`src/rtl/instr_sequencer.sv`:
```
`default_nettype none
// ============================================================================
// Module      : instr_sequencer
// Description : Multi-cycle fetch/decode/execute sequencer with req/ack
//               instruction and data memory handshakes, one-cycle ALU-latch
//               and register-write strobes, and a per-access watchdog that
//               traps to a sticky error state.
// Revision    : 1.0 - initial release
// ============================================================================
module instr_sequencer #(
  parameter int                D        = 32,
  parameter int                PC_W     = 16,
  parameter logic [PC_W-1:0]   RESET_PC = '0,
  parameter int                TIMEOUT  = 8
) (
  input  logic            clk,
  input  logic            rst,
  input  logic            run,
  output logic            imem_req,
  input  logic            imem_ack,
  input  logic [D-1:0]    imem_rdata,
  output logic [PC_W-1:0] pc,
  output logic [D-1:0]    ir,
  output logic            alu_latch,
  output logic            dmem_req,
  output logic            dmem_we,
  input  logic            dmem_ack,
  output logic            rf_we,
  output logic            retired,
  output logic            busy,
  output logic            error
);

  localparam int            CNT_W     = (TIMEOUT < 2) ? 1 : $clog2(TIMEOUT);
  localparam logic [CNT_W-1:0] c_WAIT_LAST = CNT_W'(TIMEOUT - 1);
  localparam logic [3:0]    c_OP_LOAD  = 4'b0100;
  localparam logic [3:0]    c_OP_STORE = 4'b0110;
  localparam logic [3:0]    c_OP_NOP   = 4'b1111;
  localparam logic [D-1:0]  c_IR_RESET = D'(32'h0007_8000);

  typedef enum logic [2:0] {
    S_IDLE   = 3'd0,
    S_FETCH  = 3'd1,
    S_DECODE = 3'd2,
    S_EXEC   = 3'd3,
    S_MEM    = 3'd4,
    S_WB     = 3'd5,
    S_ERR    = 3'd6
  } state_e;

  state_e           state_q, state_d;
  logic [PC_W-1:0]  pc_q, pc_d;
  logic [D-1:0]     ir_q, ir_d;
  logic [CNT_W-1:0] wait_q, wait_d;

  logic [3:0] op;
  logic       op_is_nop;
  logic       op_is_store;
  logic       op_is_mem;

  assign op          = ir_q[18:15];
  assign op_is_nop   = (op == c_OP_NOP);
  assign op_is_store = (op == c_OP_STORE);
  assign op_is_mem   = (op == c_OP_LOAD) || op_is_store;

  // State, PC, IR and watchdog registers; async reset returns to a NOP in IDLE.
  always_ff @(posedge clk or posedge rst) begin
    if (rst) begin
      state_q <= S_IDLE;
      pc_q    <= RESET_PC;
      ir_q    <= c_IR_RESET;
      wait_q  <= '0;
    end else begin
      state_q <= state_d;
      pc_q    <= pc_d;
      ir_q    <= ir_d;
      wait_q  <= wait_d;
    end
  end

  // Next-state logic; the watchdog count defaults to zero so it is cleared
  // on every entry to FETCH or MEM and only advances while a req waits.
  always_comb begin
    state_d = state_q;
    pc_d    = pc_q;
    ir_d    = ir_q;
    wait_d  = '0;
    retired = 1'b0;
    unique case (state_q)
      S_IDLE: begin
        if (run) state_d = S_FETCH;
      end
      S_FETCH: begin
        if (imem_ack) begin
          ir_d    = imem_rdata;
          state_d = S_DECODE;
        end else if (wait_q == c_WAIT_LAST) begin
          state_d = S_ERR;
        end else begin
          wait_d = wait_q + CNT_W'(1);
        end
      end
      S_DECODE: begin
        if (op_is_nop) begin
          retired = 1'b1;
          pc_d    = pc_q + PC_W'(1);
          state_d = run ? S_FETCH : S_IDLE;
        end else begin
          state_d = S_EXEC;
        end
      end
      S_EXEC: begin
        state_d = op_is_mem ? S_MEM : S_WB;
      end
      S_MEM: begin
        if (dmem_ack) begin
          if (op_is_store) begin
            retired = 1'b1;
            pc_d    = pc_q + PC_W'(1);
            state_d = run ? S_FETCH : S_IDLE;
          end else begin
            state_d = S_WB;
          end
        end else if (wait_q == c_WAIT_LAST) begin
          state_d = S_ERR;
        end else begin
          wait_d = wait_q + CNT_W'(1);
        end
      end
      S_WB: begin
        retired = 1'b1;
        pc_d    = pc_q + PC_W'(1);
        state_d = run ? S_FETCH : S_IDLE;
      end
      S_ERR: begin
        state_d = S_ERR;
      end
      default: begin
        state_d = S_ERR;
      end
    endcase
  end

  // Strobes and requests decode straight from the state register so a reset
  // drops them immediately.
  assign imem_req  = (state_q == S_FETCH);
  assign alu_latch = (state_q == S_EXEC);
  assign dmem_req  = (state_q == S_MEM);
  assign dmem_we   = (state_q == S_MEM) && op_is_store;
  assign rf_we     = (state_q == S_WB);
  assign busy      = (state_q != S_IDLE) && (state_q != S_ERR);
  assign error     = (state_q == S_ERR);
  assign pc        = pc_q;
  assign ir        = ir_q;

endmodule
`default_nettype wire

```
`config.mk`:
```
export PLATFORM = asap7
export DESIGN_NAME = instr_sequencer
export DESIGN_NICKNAME = d
export VERILOG_FILES = /design/src/rtl/instr_sequencer.sv
export SDC_FILE = /design/constraint.sdc
export NUM_CORES = 1
export LEC_CHECK = 0
export BUFFER_PORTS_ARGS = -buffer_cell BUFx4_ASAP7_75t_R
export CAP_MARGIN = 20
export CORE_UTILIZATION = 48
export CORNER = WC
export DETAILED_ROUTE_END_ITERATION = 12
export PLACE_DENSITY = 0.79
export SLEW_MARGIN = 40
export SYNTH_ARGS = -nofsm -noshare
export SYNTH_HDL_FRONTEND = slang
export SYNTH_SLANG_ARGS = --single-unit
```
`constraint.sdc`:
```
# times in ps, capacitances in fF
create_clock -name clk -period 420 [get_ports clk]
set_input_delay 84 -clock clk [delete_from_list [all_inputs] [get_ports clk]]
set_output_delay 84 -clock clk [all_outputs]
set_load 2 [all_outputs]
```
# --- Word level (Yosys, flattened, before mapping) ---
# Cells that the tools add are included.
# W data, S select, Z words.
word_totals:
  register_bits: 54
classes:
  n_addsub: 2
  n_eq_ne: 15
  muxes: 21
  n_reduce_logical: 8
ops:
  columns: ["op", "n"]
  rows:
  - ["$mux W16", 3]
  - ["$pmux W16 S3", 1]
  - ["$mux W3", 8]
  - ["$pmux W3 S6", 1]
  - ["$add A16 B1 Y16 const B", 1]
  - ["$eq A3 B3 Y1 const B", 4]
  - ["$eq A4 B3 Y1 const B", 2]
  - ["$eq A3 B2 Y1 const B", 2]
  - ["$pmux W3 S2", 1]
  - ["$reduce_bool A3 Y1", 2]
  - ["$mux W1", 5]
  - ["$eq A4 B4 Y1 const B", 1]
  - ["$ne A2 B1 Y1 const B", 2]
  - ["$ne A2 B2 Y1 const B", 2]
  - ["$reduce_and A4 Y1", 1]
  - ["$add A3 B1 Y3 const B", 1]
  - ["$eq A3 B1 Y1 const B", 1]
  - ["$logic_not A3 Y1", 1]
  - ["$ne A3 B3 Y1 const B", 1]
  - ["$pmux W1 S3", 1]
  - ["$logic_and A1 B1 Y1", 2]
  - ["$mux W2", 1]
  - ["$reduce_and A2 Y1", 1]
  - ["$logic_or A1 B1 Y1", 1]

# --- Logic depth before layout (Yosys ltp) ---
# Gate-level depths: netlist of the first run.
depth:
  ltp_word: 4
  ltp_mapped: 7
  mapped_depth_nobuf: 5

# --- Least setup slack after synthesis of the first run ---
# Ideal clock, no wire load.
synth_timing:
  path_type: "reg2reg"
  start: "register ir_q[17], in the netlist ir[17]"
  end: "register pc_q[4], in the netlist pc[4]"
  setup_time_ps: 38.1
  t_arrival_ps: 387.2
  t_required_ps: 381.9
  setup_slack_ps: -5.3
  path_stages_with_launch: 7
  path_buffers: 1
  synth_period_minus_slack_ps: 425.3
  path_cell_list: "DFFASRHQNx1 OR2x2 OR5x1 AND3x1 BUFx6f OR5x1 XNOR2x1"
synth_between:
  elab_chain_cells: 3
  word_cells_on_any_way: 5
  cone_classes: "eq/ne: 4; reduce/logical: 1"
synth_rtl:
  columns: ["item", "line", "rtl"]
  rows:
  - ["start, declared", "53", "logic [D-1:0] ir_q, ir_d;"]
  - ["start signal, assigned", "71", "ir_q <= c_IR_RESET;"]
  - ["start signal, assigned", "76", "ir_q <= ir_d;"]
  - ["$eq A4 B4 Y1 or $eq A4 B3 Y1 (tied branches)", "62, 63", null]
  - ["$ne A2 B2 Y1 (no source line) or $ne A2 B1 Y1 (tied branches)", null, null]
  - ["$reduce_and A4 Y1 (no source line) (*)", null, null]
  - ["end signal, assigned", "75", "pc_q <= pc_d;"]
  - ["end, declared", "52", "logic [PC_W-1:0] pc_q, pc_d;"]
# Mark *: on every way between the ends. The rest lies on a longest branch, timed or not.
# A chain may end at the register's enable or synchronous reset.

# --- Worst setup path in the final report of the first run ---
layout_timing:
  start: "register state_q[2]"
  end: "output retired"
layout_between:
  elab_chain_cells: 2
  word_cells_on_any_way: 4
  cone_classes: "eq/ne: 3; mux: 1"
layout_rtl:
  columns: ["item", "line", "rtl"]
  rows:
  - ["start, declared", "51", "state_e state_q, state_d;"]
  - ["start signal, assigned", "74", "state_q <= state_d;"]
  - ["$eq A3 B3 Y1 or $eq A3 B2 Y1 (tied branches)", "89", "unique case (state_q)"]
  - ["$pmux W1 S3 (*)", "89", null]
  - ["end, declared", "29", "output logic retired,"]
# Marks and branches as above.

==> impl_metrics.ini, run 1 <==
[drt]
drc = 0
drt_iter0_drc = 107
m4_length_um = 114
m3_length_um = 444
highest_layer = M5
ant_nets = 0
dr.pass1.iters = 3
vias_per_cell = 6.02
drt-m2-wl_um = 304
wl_per_cell_um = 1.70
via_count = 3196
wirelength_um = 904

[setup_path]
crit_path_start_kind = register
reg2reg_from = state_q[2]
cp-end-kind = primary output
regToRegSetupSlack_ps = -59
arrival_ps = 412
critPathRequiredTime_ps = 336
r2r_cells = 7
critical_path_class = reg2out
setup.worst_path.end = retired
startpoint = state_q[2]
crit_fanout = 3
worst_r2r_endpoint = pc[4]

[global_route]
track_usage = 0.0872
grt_overflow = 0
grt_pass1_vias = 3058
grt_max_degree = 36
grt_pass1_wl_mm = 1.40

[floorplanning]
dieArea_um2 = 123
core_area_um2 = 80.4
rows = 33
io_pins = 93
die_width_um = 11.1
initial_utilization = 0.492
die_h_um = 11.1

[power]
seqPwrFrac = 0.298
leakage_uw = 0.686
switchingPower_uw = 239
switching_share = 0.339
p_comb_frac = 0.618
p_clk_frac = 0.084
peakVddDrop_mv = 3.99
p_per_area_nw_per_um2 = 11900
p_int_uw = 466

[clocking]
clkLatencyLatePin_ps = 89
cts_max_path_buffers = 2
numCtsBuffers = 5
clk_pin_slew_worst_paths_ps = 84
cts_tree = done
ctsRootBufferMaster = BUFx2
htreeDepth = 2
cts.sinks = 54
holdBufCountCts = 0

[timing]
fin_crit_sh = 1.18
setup_ws_ps = -75.5
min_period_ps = 495
slew_viol_final = 0
rsz0062_at_grt = true
hold_viol_final = 0
fmax_ghz = 2.02
skew_ps = 10.9
timing.slew.headroom = 0.468
worst-slew-pin-transition_ps = 170
setup_viol = 39

[cells_and_area]
layout_common_cells = 83 x BUFx4, 54 x DFFASRHQNx1, 54 x TIEHIx1, 50 x INVx1, 36 x AO21x1
layout_commonest_cell = BUFx4
fill_cells = 406
multiInputGateArea_um2 = 15.5
post-route-util = 0.736
nNetsFinal = 501
drive_gt1_frac = 0.490
syn_to_final_growth_pct = 49.6
instances_no_fill = 531
seqCellArea_um2 = 20.5
final_area_um2 = 59.2
n_antenna_cell = 0

[synth]
syn_area_per_cell_um2 = 0.145
synth_seq_cells = 54
yosys_warnings = 1
synth_cells = 273
synth-seq-area-share = 0.518
synth_area_um2 = 39.5
ys_types = 29

[min_path]
hold_class = in2reg
hold_start = imem_rdata[29]

[run]
maxCapViolations = 0

[place]
hpwl_um = 633
dp_cells = 496
numPortBuffers = 92
placed_area_um2 = 54.2
place_congestion = 0.563

[outcome]
violations = negative setup slack
status = complete, but fails checks
==> cell families after synthesis <==
logic type | count (synthesis) | share of synthesized area
simple gates | 49 | 0.115
compound gates | 81 | 0.208
flops | 54 | 0.518
other cells | 1 | 0.00111
xor+xnor | 15 | 0.0619
buf+inv | 73 | 0.0955
==> registers in the layout, summed over array words and instances, names as in the netlist <==
name and cells:
wait_q 3, state_q 3, ir 32, pc 16
==> power groups by stage <==
stage	clock [uW]	combinational (uW)	sequential, uW
CTS	59.9	414	210
global placement	0	373	214
floorplan	0	241	217
finish	59.4	436	210
global route	62.9	454	213
detailed placement	0	376	215
==> area by class of cell <==
class                   count  area share
well taps                  66      0.0325
tie cells                  54      0.0399
clock inverters             2     0.00320
multi-input cells         145       0.263
repair buffers            147       0.261
flip-flops and latches     54       0.346
inverters                  57      0.0448
clock buffers               6     0.00961
==> per-stage QoR <==
stage | setup TNS, ps | setup slack [ps] | hold slack, ps | power, uW
finish | -1103 | -75.5 | 19.9 | 706
global route | -1479 | -87.5 | 14.1 | 731
floorplan | -3.72 | -3.72 | 98.8 | 458
CTS | -585 | -78.1 | 20.3 | 685
global placement | -3.10 | -3.10 | 100 | 586
detailed placement | -32.8 | -9.93 | 102 | 590
==> worst min-delay path by stage <==
stage | to | cells past startpoint | slack (ps)
finish | ir[29] | 2 | 20
detailed placement | pc[15] | 2 | 102
global route | ir[29] | 2 | 14
floorplan | ir[0] | 1 | 99
global placement | pc[15] | 2 | 100
CTS | ir[19] | 2 | 20
==> critical path, cell delays in order (launching register included) <==
cell	delay [ps]
DFFASRHQNx1	117
BUFx3	42
OR5x1	81
AND3x4	49
INVx2	12
BUFx6f	22
==> layer usage <==
metal | track usage | up-vias
M2 | 0.184 | 1698
M1 | - | 1210
M7 | 0 | -
M3 | 0.172 | 237
M5 | 0.0294 | 0
M6 | 0 | 0
M4 | 0.0440 | 51
==> what timing repair did <==
item / in CTS / in global routing
gates resized for setup: 46 / 34
setup buffers: 14 / 11
setup endpoints to repair: 40 / 58
cloned: 2 / 2
pin swaps: 7 / 18
==> Yosys cell counts (all sizes together) <==
cell	count	area, um2
AO211	1	0.233
OA21	33	3.37
OR3	12	1.06
BUF	16	1.28
DFFASRHQN	54	20.5
AO21	36	3.15
NOR2	1	0.0875
OAI21	4	0.467
AND2	7	0.612
AO32	1	0.117
NAND2	4	0.350
OA22	2	0.292
INV	57	2.49
OR2	4	0.350
AND4	2	0.204
AND3	9	0.787
XOR2	1	0.160
AND5	1	0.117
OA211	2	0.233
OR4	4	0.408
OR5	5	0.583
AO221	1	0.146
XNOR2	14	2.29
AO31	1	0.233
TIEHI	1	0.0437
Note: power is estimated with default switching activity, not from simulation.
==> run 2, diff against run 1 <==
==> constraint.sdc (replaced) <==
# times in ps, capacitances in fF
create_clock -name clk -period 420 [get_ports clk]
set_input_delay 105 -clock clk [delete_from_list [all_inputs] [get_ports clk]]
set_output_delay 105 -clock clk [all_outputs]
set_load 2 [all_outputs]
==> impl_metrics.ini, run 2 (synthesis results as in run 1) <==
[floorplanning]
rows = 33
io_pins = 93
die_width_um = 11.1
dieArea_um2 = 123
core_area_um2 = 80.4
initial_utilization = 0.492
die_h_um = 11.1

[timing]
fmax_ghz = 1.94
setup_ws_ps = -94.2
skew_ps = 11.0
fin_crit_sh = 1.22
rsz0062_at_grt = true
slew_viol_final = 0
fin_tns_setup_ps = -1504
whs_ps = 47.6
min_period_ps = 514
setup_viol = 25
timing.slew.headroom = 0.470
hold_viol_final = 0
worst-slew-pin-transition_ps = 169

[drt]
drc = 0
dr.pass1.iters = 4
drt_iter0_drc = 82
via_count = 3159
wl_per_cell_um = 1.61
wirelength_um = 858
vias_per_cell = 5.92
ant_nets = 0

[cells_and_area]
layout_common_cells = 86 x BUFx4, 54 x DFFASRHQNx1, 54 x TIEHIx1, 51 x INVx1, 36 x AO21x1
fill_cells = 422
n_antenna_cell = 0
largest_reg_flops = 32
post-route-util = 0.727
nNetsFinal = 504
layout_commonest_cell = BUFx4
drive_gt1_frac = 0.491
syn_to_final_growth_pct = 47.6
instances_no_fill = 534

[setup_path]
path_cells = BUFx3 > NAND2x2 > OR5x1 > AND3x4 > INVx2 > BUFx6f
crit_family = simple AND/OR/NAND/NOR gates
critPathRequiredTime_ps = 315
arrival_ps = 409
crit_fanout = 3
crit_path_start_kind = register
critPathBufInv = 3
cp-end-kind = primary output
cpPeakStageDelay_ps = 110
cp_slowest_cell = DFFASRHQNx1
critical_path_class = reg2out

[run]
maxCapViolations = 0

[power]
p_clk_frac = 0.091
peakVddDrop_mv = 3.56
p_comb_frac = 0.606
leakage_uw = 0.653
switching_share = 0.336
p_per_area_nw_per_um2 = 11900
switchingPower_uw = 233
p_int_uw = 460
finalPower_uw = 694
seqPwrFrac = 0.304

[global_route]
track_usage = 0.0874
grt_max_degree = 36
grt_overflow = 0
grt_pass1_vias = 3198
grt_pass1_wl_mm = 1.41

[clocking]
numCtsBuffers = 5
clkLatencyLatePin_ps = 87
cts.sinks = 54
clk_pin_slew_worst_paths_ps = 74
ctsRootBufferMaster = BUFx2
cts_tree = done
htreeDepth = 2
holdBufCountCts = 0
cts_max_path_buffers = 2

[place]
dp_cells = 505
place_congestion = 0.566
numPortBuffers = 92
hpwl_um = 667

[min_path]
hold_class = in2reg

[outcome]
status = complete, but fails checks
violations = negative setup slack
[run 2: path summary, 6_finish.rpt]
check / start / to / slack [ps] / cells past startpoint
min in group asynchronous: rst / state_q[1] / 51 / 2
max in group asynchronous: rst / pc[4] / 234 / 3
hold reg to reg: pc[15] / pc[15] / 102 / 2
setup / recovery: ir[18] / retired / -94 / 6
setup reg to reg: ir[18] / pc[14] / -85 / 9
hold / removal: imem_rdata[13] / ir[13] / 48 / 2
[run 2: power groups by stage]
stage | Combinational, uW | Clock (uW) | Sequential (uW)
after floorplan | 242 | 0 | 217
after global placement | 381 | 0 | 215
after detailed placement | 384 | 0 | 217
after CTS | 407 | 63.2 | 212
after global routing | 440 | 66.6 | 214
final | 420 | 62.9 | 211
[run 2: area by class of cell]
| cell class | count | area (um2) | share of cell area |
|---|---|---|---|
| timing repair buffer | 150 | 14.6 | 0.250 |
| multi-input combinational | 145 | 15.5 | 0.266 |
| sequential | 54 | 20.5 | 0.351 |
| tie | 54 | 2.36 | 0.0405 |
| tap | 66 | 1.92 | 0.0330 |
| clock inverter | 1 | 0.0729 | 0.00125 |
| clock buffer | 7 | 0.773 | 0.0132 |
| inverter | 57 | 2.62 | 0.0450 |
[run 2: per-stage QoR]
stage | area, um2 | worst slack, ps
after global routing | 58.4 | -109
after global placement | 55.0 | -24.1
after floorplan | 41.9 | -1.16
after detailed placement | 55.0 | -28.5
after CTS | 57.5 | -97.0
final | 58.4 | -94.2
[run 2: what timing repair did]
action | CTS | global route
setup buffers | 12 | 13
endpoints found under the setup margin | 21 | 31
resized for setup | 28 | 17
pin swaps | 13 | 7
[run 2: worst reg2reg max path: cells and delay by family (launching register included)]
| kind | cells | stage delay (ps) |
|---|---|---|
| compound gates | 1 | 36 |
| buf+inv | 4 | 129 |
| simple gates | 3 | 163 |
| flops | 1 | 110 |
| xor+xnor | 1 | 46 |
[run 2: routing by layer]
metal | share of wire | track usage | wire (um) | vias to the layer above
M3 | 0.51 | 0.184 | 436 | 241
M1 | - | - | - | 1214
M2 | 0.32 | 0.174 | 271 | 1643
M7 | 0 | 0 | 0 | -
M4 | 0.12 | 0.0394 | 107 | 61
M5 | 0.049 | 0.0300 | 42 | 0
M6 | 0 | 0 | 0 | 0
==> run 3, diff against run 2 <==
--- a/constraint.sdc
+++ b/constraint.sdc
@@ -4,2 +4,2 @@
 set_output_delay 105 -clock clk [all_outputs]
-set_load 2 [all_outputs]
+set_load 0.5 [all_outputs]
==> impl_metrics.ini, run 3 (synthesis results as in run 1) <==
[min_path]
hold_class = in2async

[run]
maxCapViolations = 0

[timing]
fin_tns_setup_ps = -1148
min_period_ps = 512
setup_viol = 24
setup_ws_ps = -91.7
slew_viol_final = 0
worst-slew-pin-transition_ps = 145
fin_crit_sh = 1.22
hold_viol_final = 0
skew_ps = 10.8
fmax_ghz = 1.95
rsz0062_at_grt = true
timing.slew.headroom = 0.548

[global_route]
grt_pass1_vias = 3101
track_usage = 0.0868
grt_max_degree = 31
grt_pass1_wl_mm = 1.39
grt_overflow = 0

[power]
seqPwrFrac = 0.309
p_int_uw = 468
leakage_uw = 0.687
finalPower_uw = 680
switchingPower_uw = 211
peakVddDrop_mv = 3.40
switching_share = 0.311
p_clk_frac = 0.081
p_per_area_nw_per_um2 = 11400
p_comb_frac = 0.610

[floorplanning]
dieArea_um2 = 123
initial_utilization = 0.492
die_width_um = 11.1
core_area_um2 = 80.4
die_h_um = 11.1
io_pins = 93
rows = 33

[clocking]
ctsRootBufferMaster = BUFx2
clkLatencyLatePin_ps = 89
numCtsBuffers = 5
cts_tree = done
htreeDepth = 2
cts.sinks = 54
clk_pin_slew_worst_paths_ps = 76
holdBufCountCts = 0
cts_max_path_buffers = 2

[setup_path]
cpPeakStageDelay_ps = 116
critPathBufInv = 2
crit_path_start_kind = register
cp_slowest_cell = DFFASRHQNx1
path_cells = OR2x2 > OR5x1 > AND3x4 > INVx2 > BUFx6f
arrival_ps = 407
cp-end-kind = primary output
crit_family = simple AND/OR/NAND/NOR gates
critPathRequiredTime_ps = 315
critical_path_class = reg2out
crit_fanout = 3

[cells_and_area]
drive_gt1_frac = 0.504
syn_to_final_growth_pct = 51.3
largest_reg_flops = 32
layout_commonest_cell = BUFx4
final_area_um2 = 59.8
nNetsFinal = 508
layout_common_cells = 82 x BUFx4, 54 x DFFASRHQNx1, 54 x TIEHIx1, 49 x INVx1, 36 x AO21x1
instances_no_fill = 538
fill_cells = 404
n_antenna_cell = 0

[drt]
wl_per_cell_um = 1.64
drt-m2-wl_um = 290
vias_per_cell = 6.01
drc = 0
drt_iter0_drc = 126
dr.pass1.iters = 4
m3_length_um = 442
ant_nets = 0
via_count = 3236
highest_layer = M5
wirelength_um = 883
m4_length_um = 104

[place]
place_ws_ps = -32.8
placed_area_um2 = 54.6
hpwl_um = 639
numPortBuffers = 92
place_congestion = 0.560
dp_cells = 500

[outcome]
violations = negative setup slack
status = complete, but fails checks
run 3: cell count changes in the layout (fill, tap and decap cells not counted), moves of 2 or more:
| cell | delta |
|---|---|
| BUFx4f | +5 |
| BUFx5 | -2 |
| BUFx10 | -2 |
| INVx3 | +3 |
| BUFx6f | +12 |
| BUFx3 | -9 |
| BUFx4 | -4 |
| INVx1 | -2 |
run 3: per-stage QoR:
step                      utilization  hold slack, ps
after floorplan                     -            98.7
after CTS                       0.716            44.4
after global routing            0.744            36.2
final                           0.744            41.9
after global placement          0.679             100
after detailed placement        0.679             101
run 3: worst paths after layout:
path / cells after the start / start / slack, ps / to
worst min-delay path: 2 / rst / 42 / ir[4]
max in group asynchronous: 3 / rst / 251 / ir[12]
min in group clk: 2 / imem_rdata[0] / 46 / ir[0]
worst min register to register: 2 / pc[15] / 100 / pc[15]
worst max register to register: 8 / state_q[2] / -72 / pc[2]
worst max-delay path: 5 / ir[17] / -92 / retired
run 3: layout make-up:
class | count | area [um2] | share of cell area
Clock buffer | 6 | 0.539 | 0.00902
Clock inverter | 2 | 0.146 | 0.00244
Inverter | 57 | 2.68 | 0.0449
Multi-Input combinational cell | 145 | 15.8 | 0.265
Sequential cell | 54 | 20.5 | 0.342
Tap cell | 66 | 1.92 | 0.0322
Tie cell | 54 | 2.36 | 0.0395
Timing Repair Buffer | 154 | 15.8 | 0.265
run 3: per-layer routing:
metal | GRT usage | up-vias
M1 | - | 1224
M2 | 0.178 | 1725
M3 | 0.176 | 229
M4 | 0.0411 | 58
M5 | 0.0311 | 0
M6 | 0 | 0
M7 | 0 | -
run 3: power groups by stage:
stage	Combinational (uW)	Clock [uW]	Sequential, uW
2_1_floorplan	211	0	217
3_3_place_gp	346	0	214
3_5_place_dp	350	0	215
4_1_cts	381	55.6	210
5_1_grt	432	59.2	213
6_report	415	55.3	210
run 3: what timing repair did:
item,in CTS,in global routing
setup buffers,19,16
pin swaps,14,12
gates resized for setup,39,40
gates cloned,0,0
setup endpoints to repair,23,29
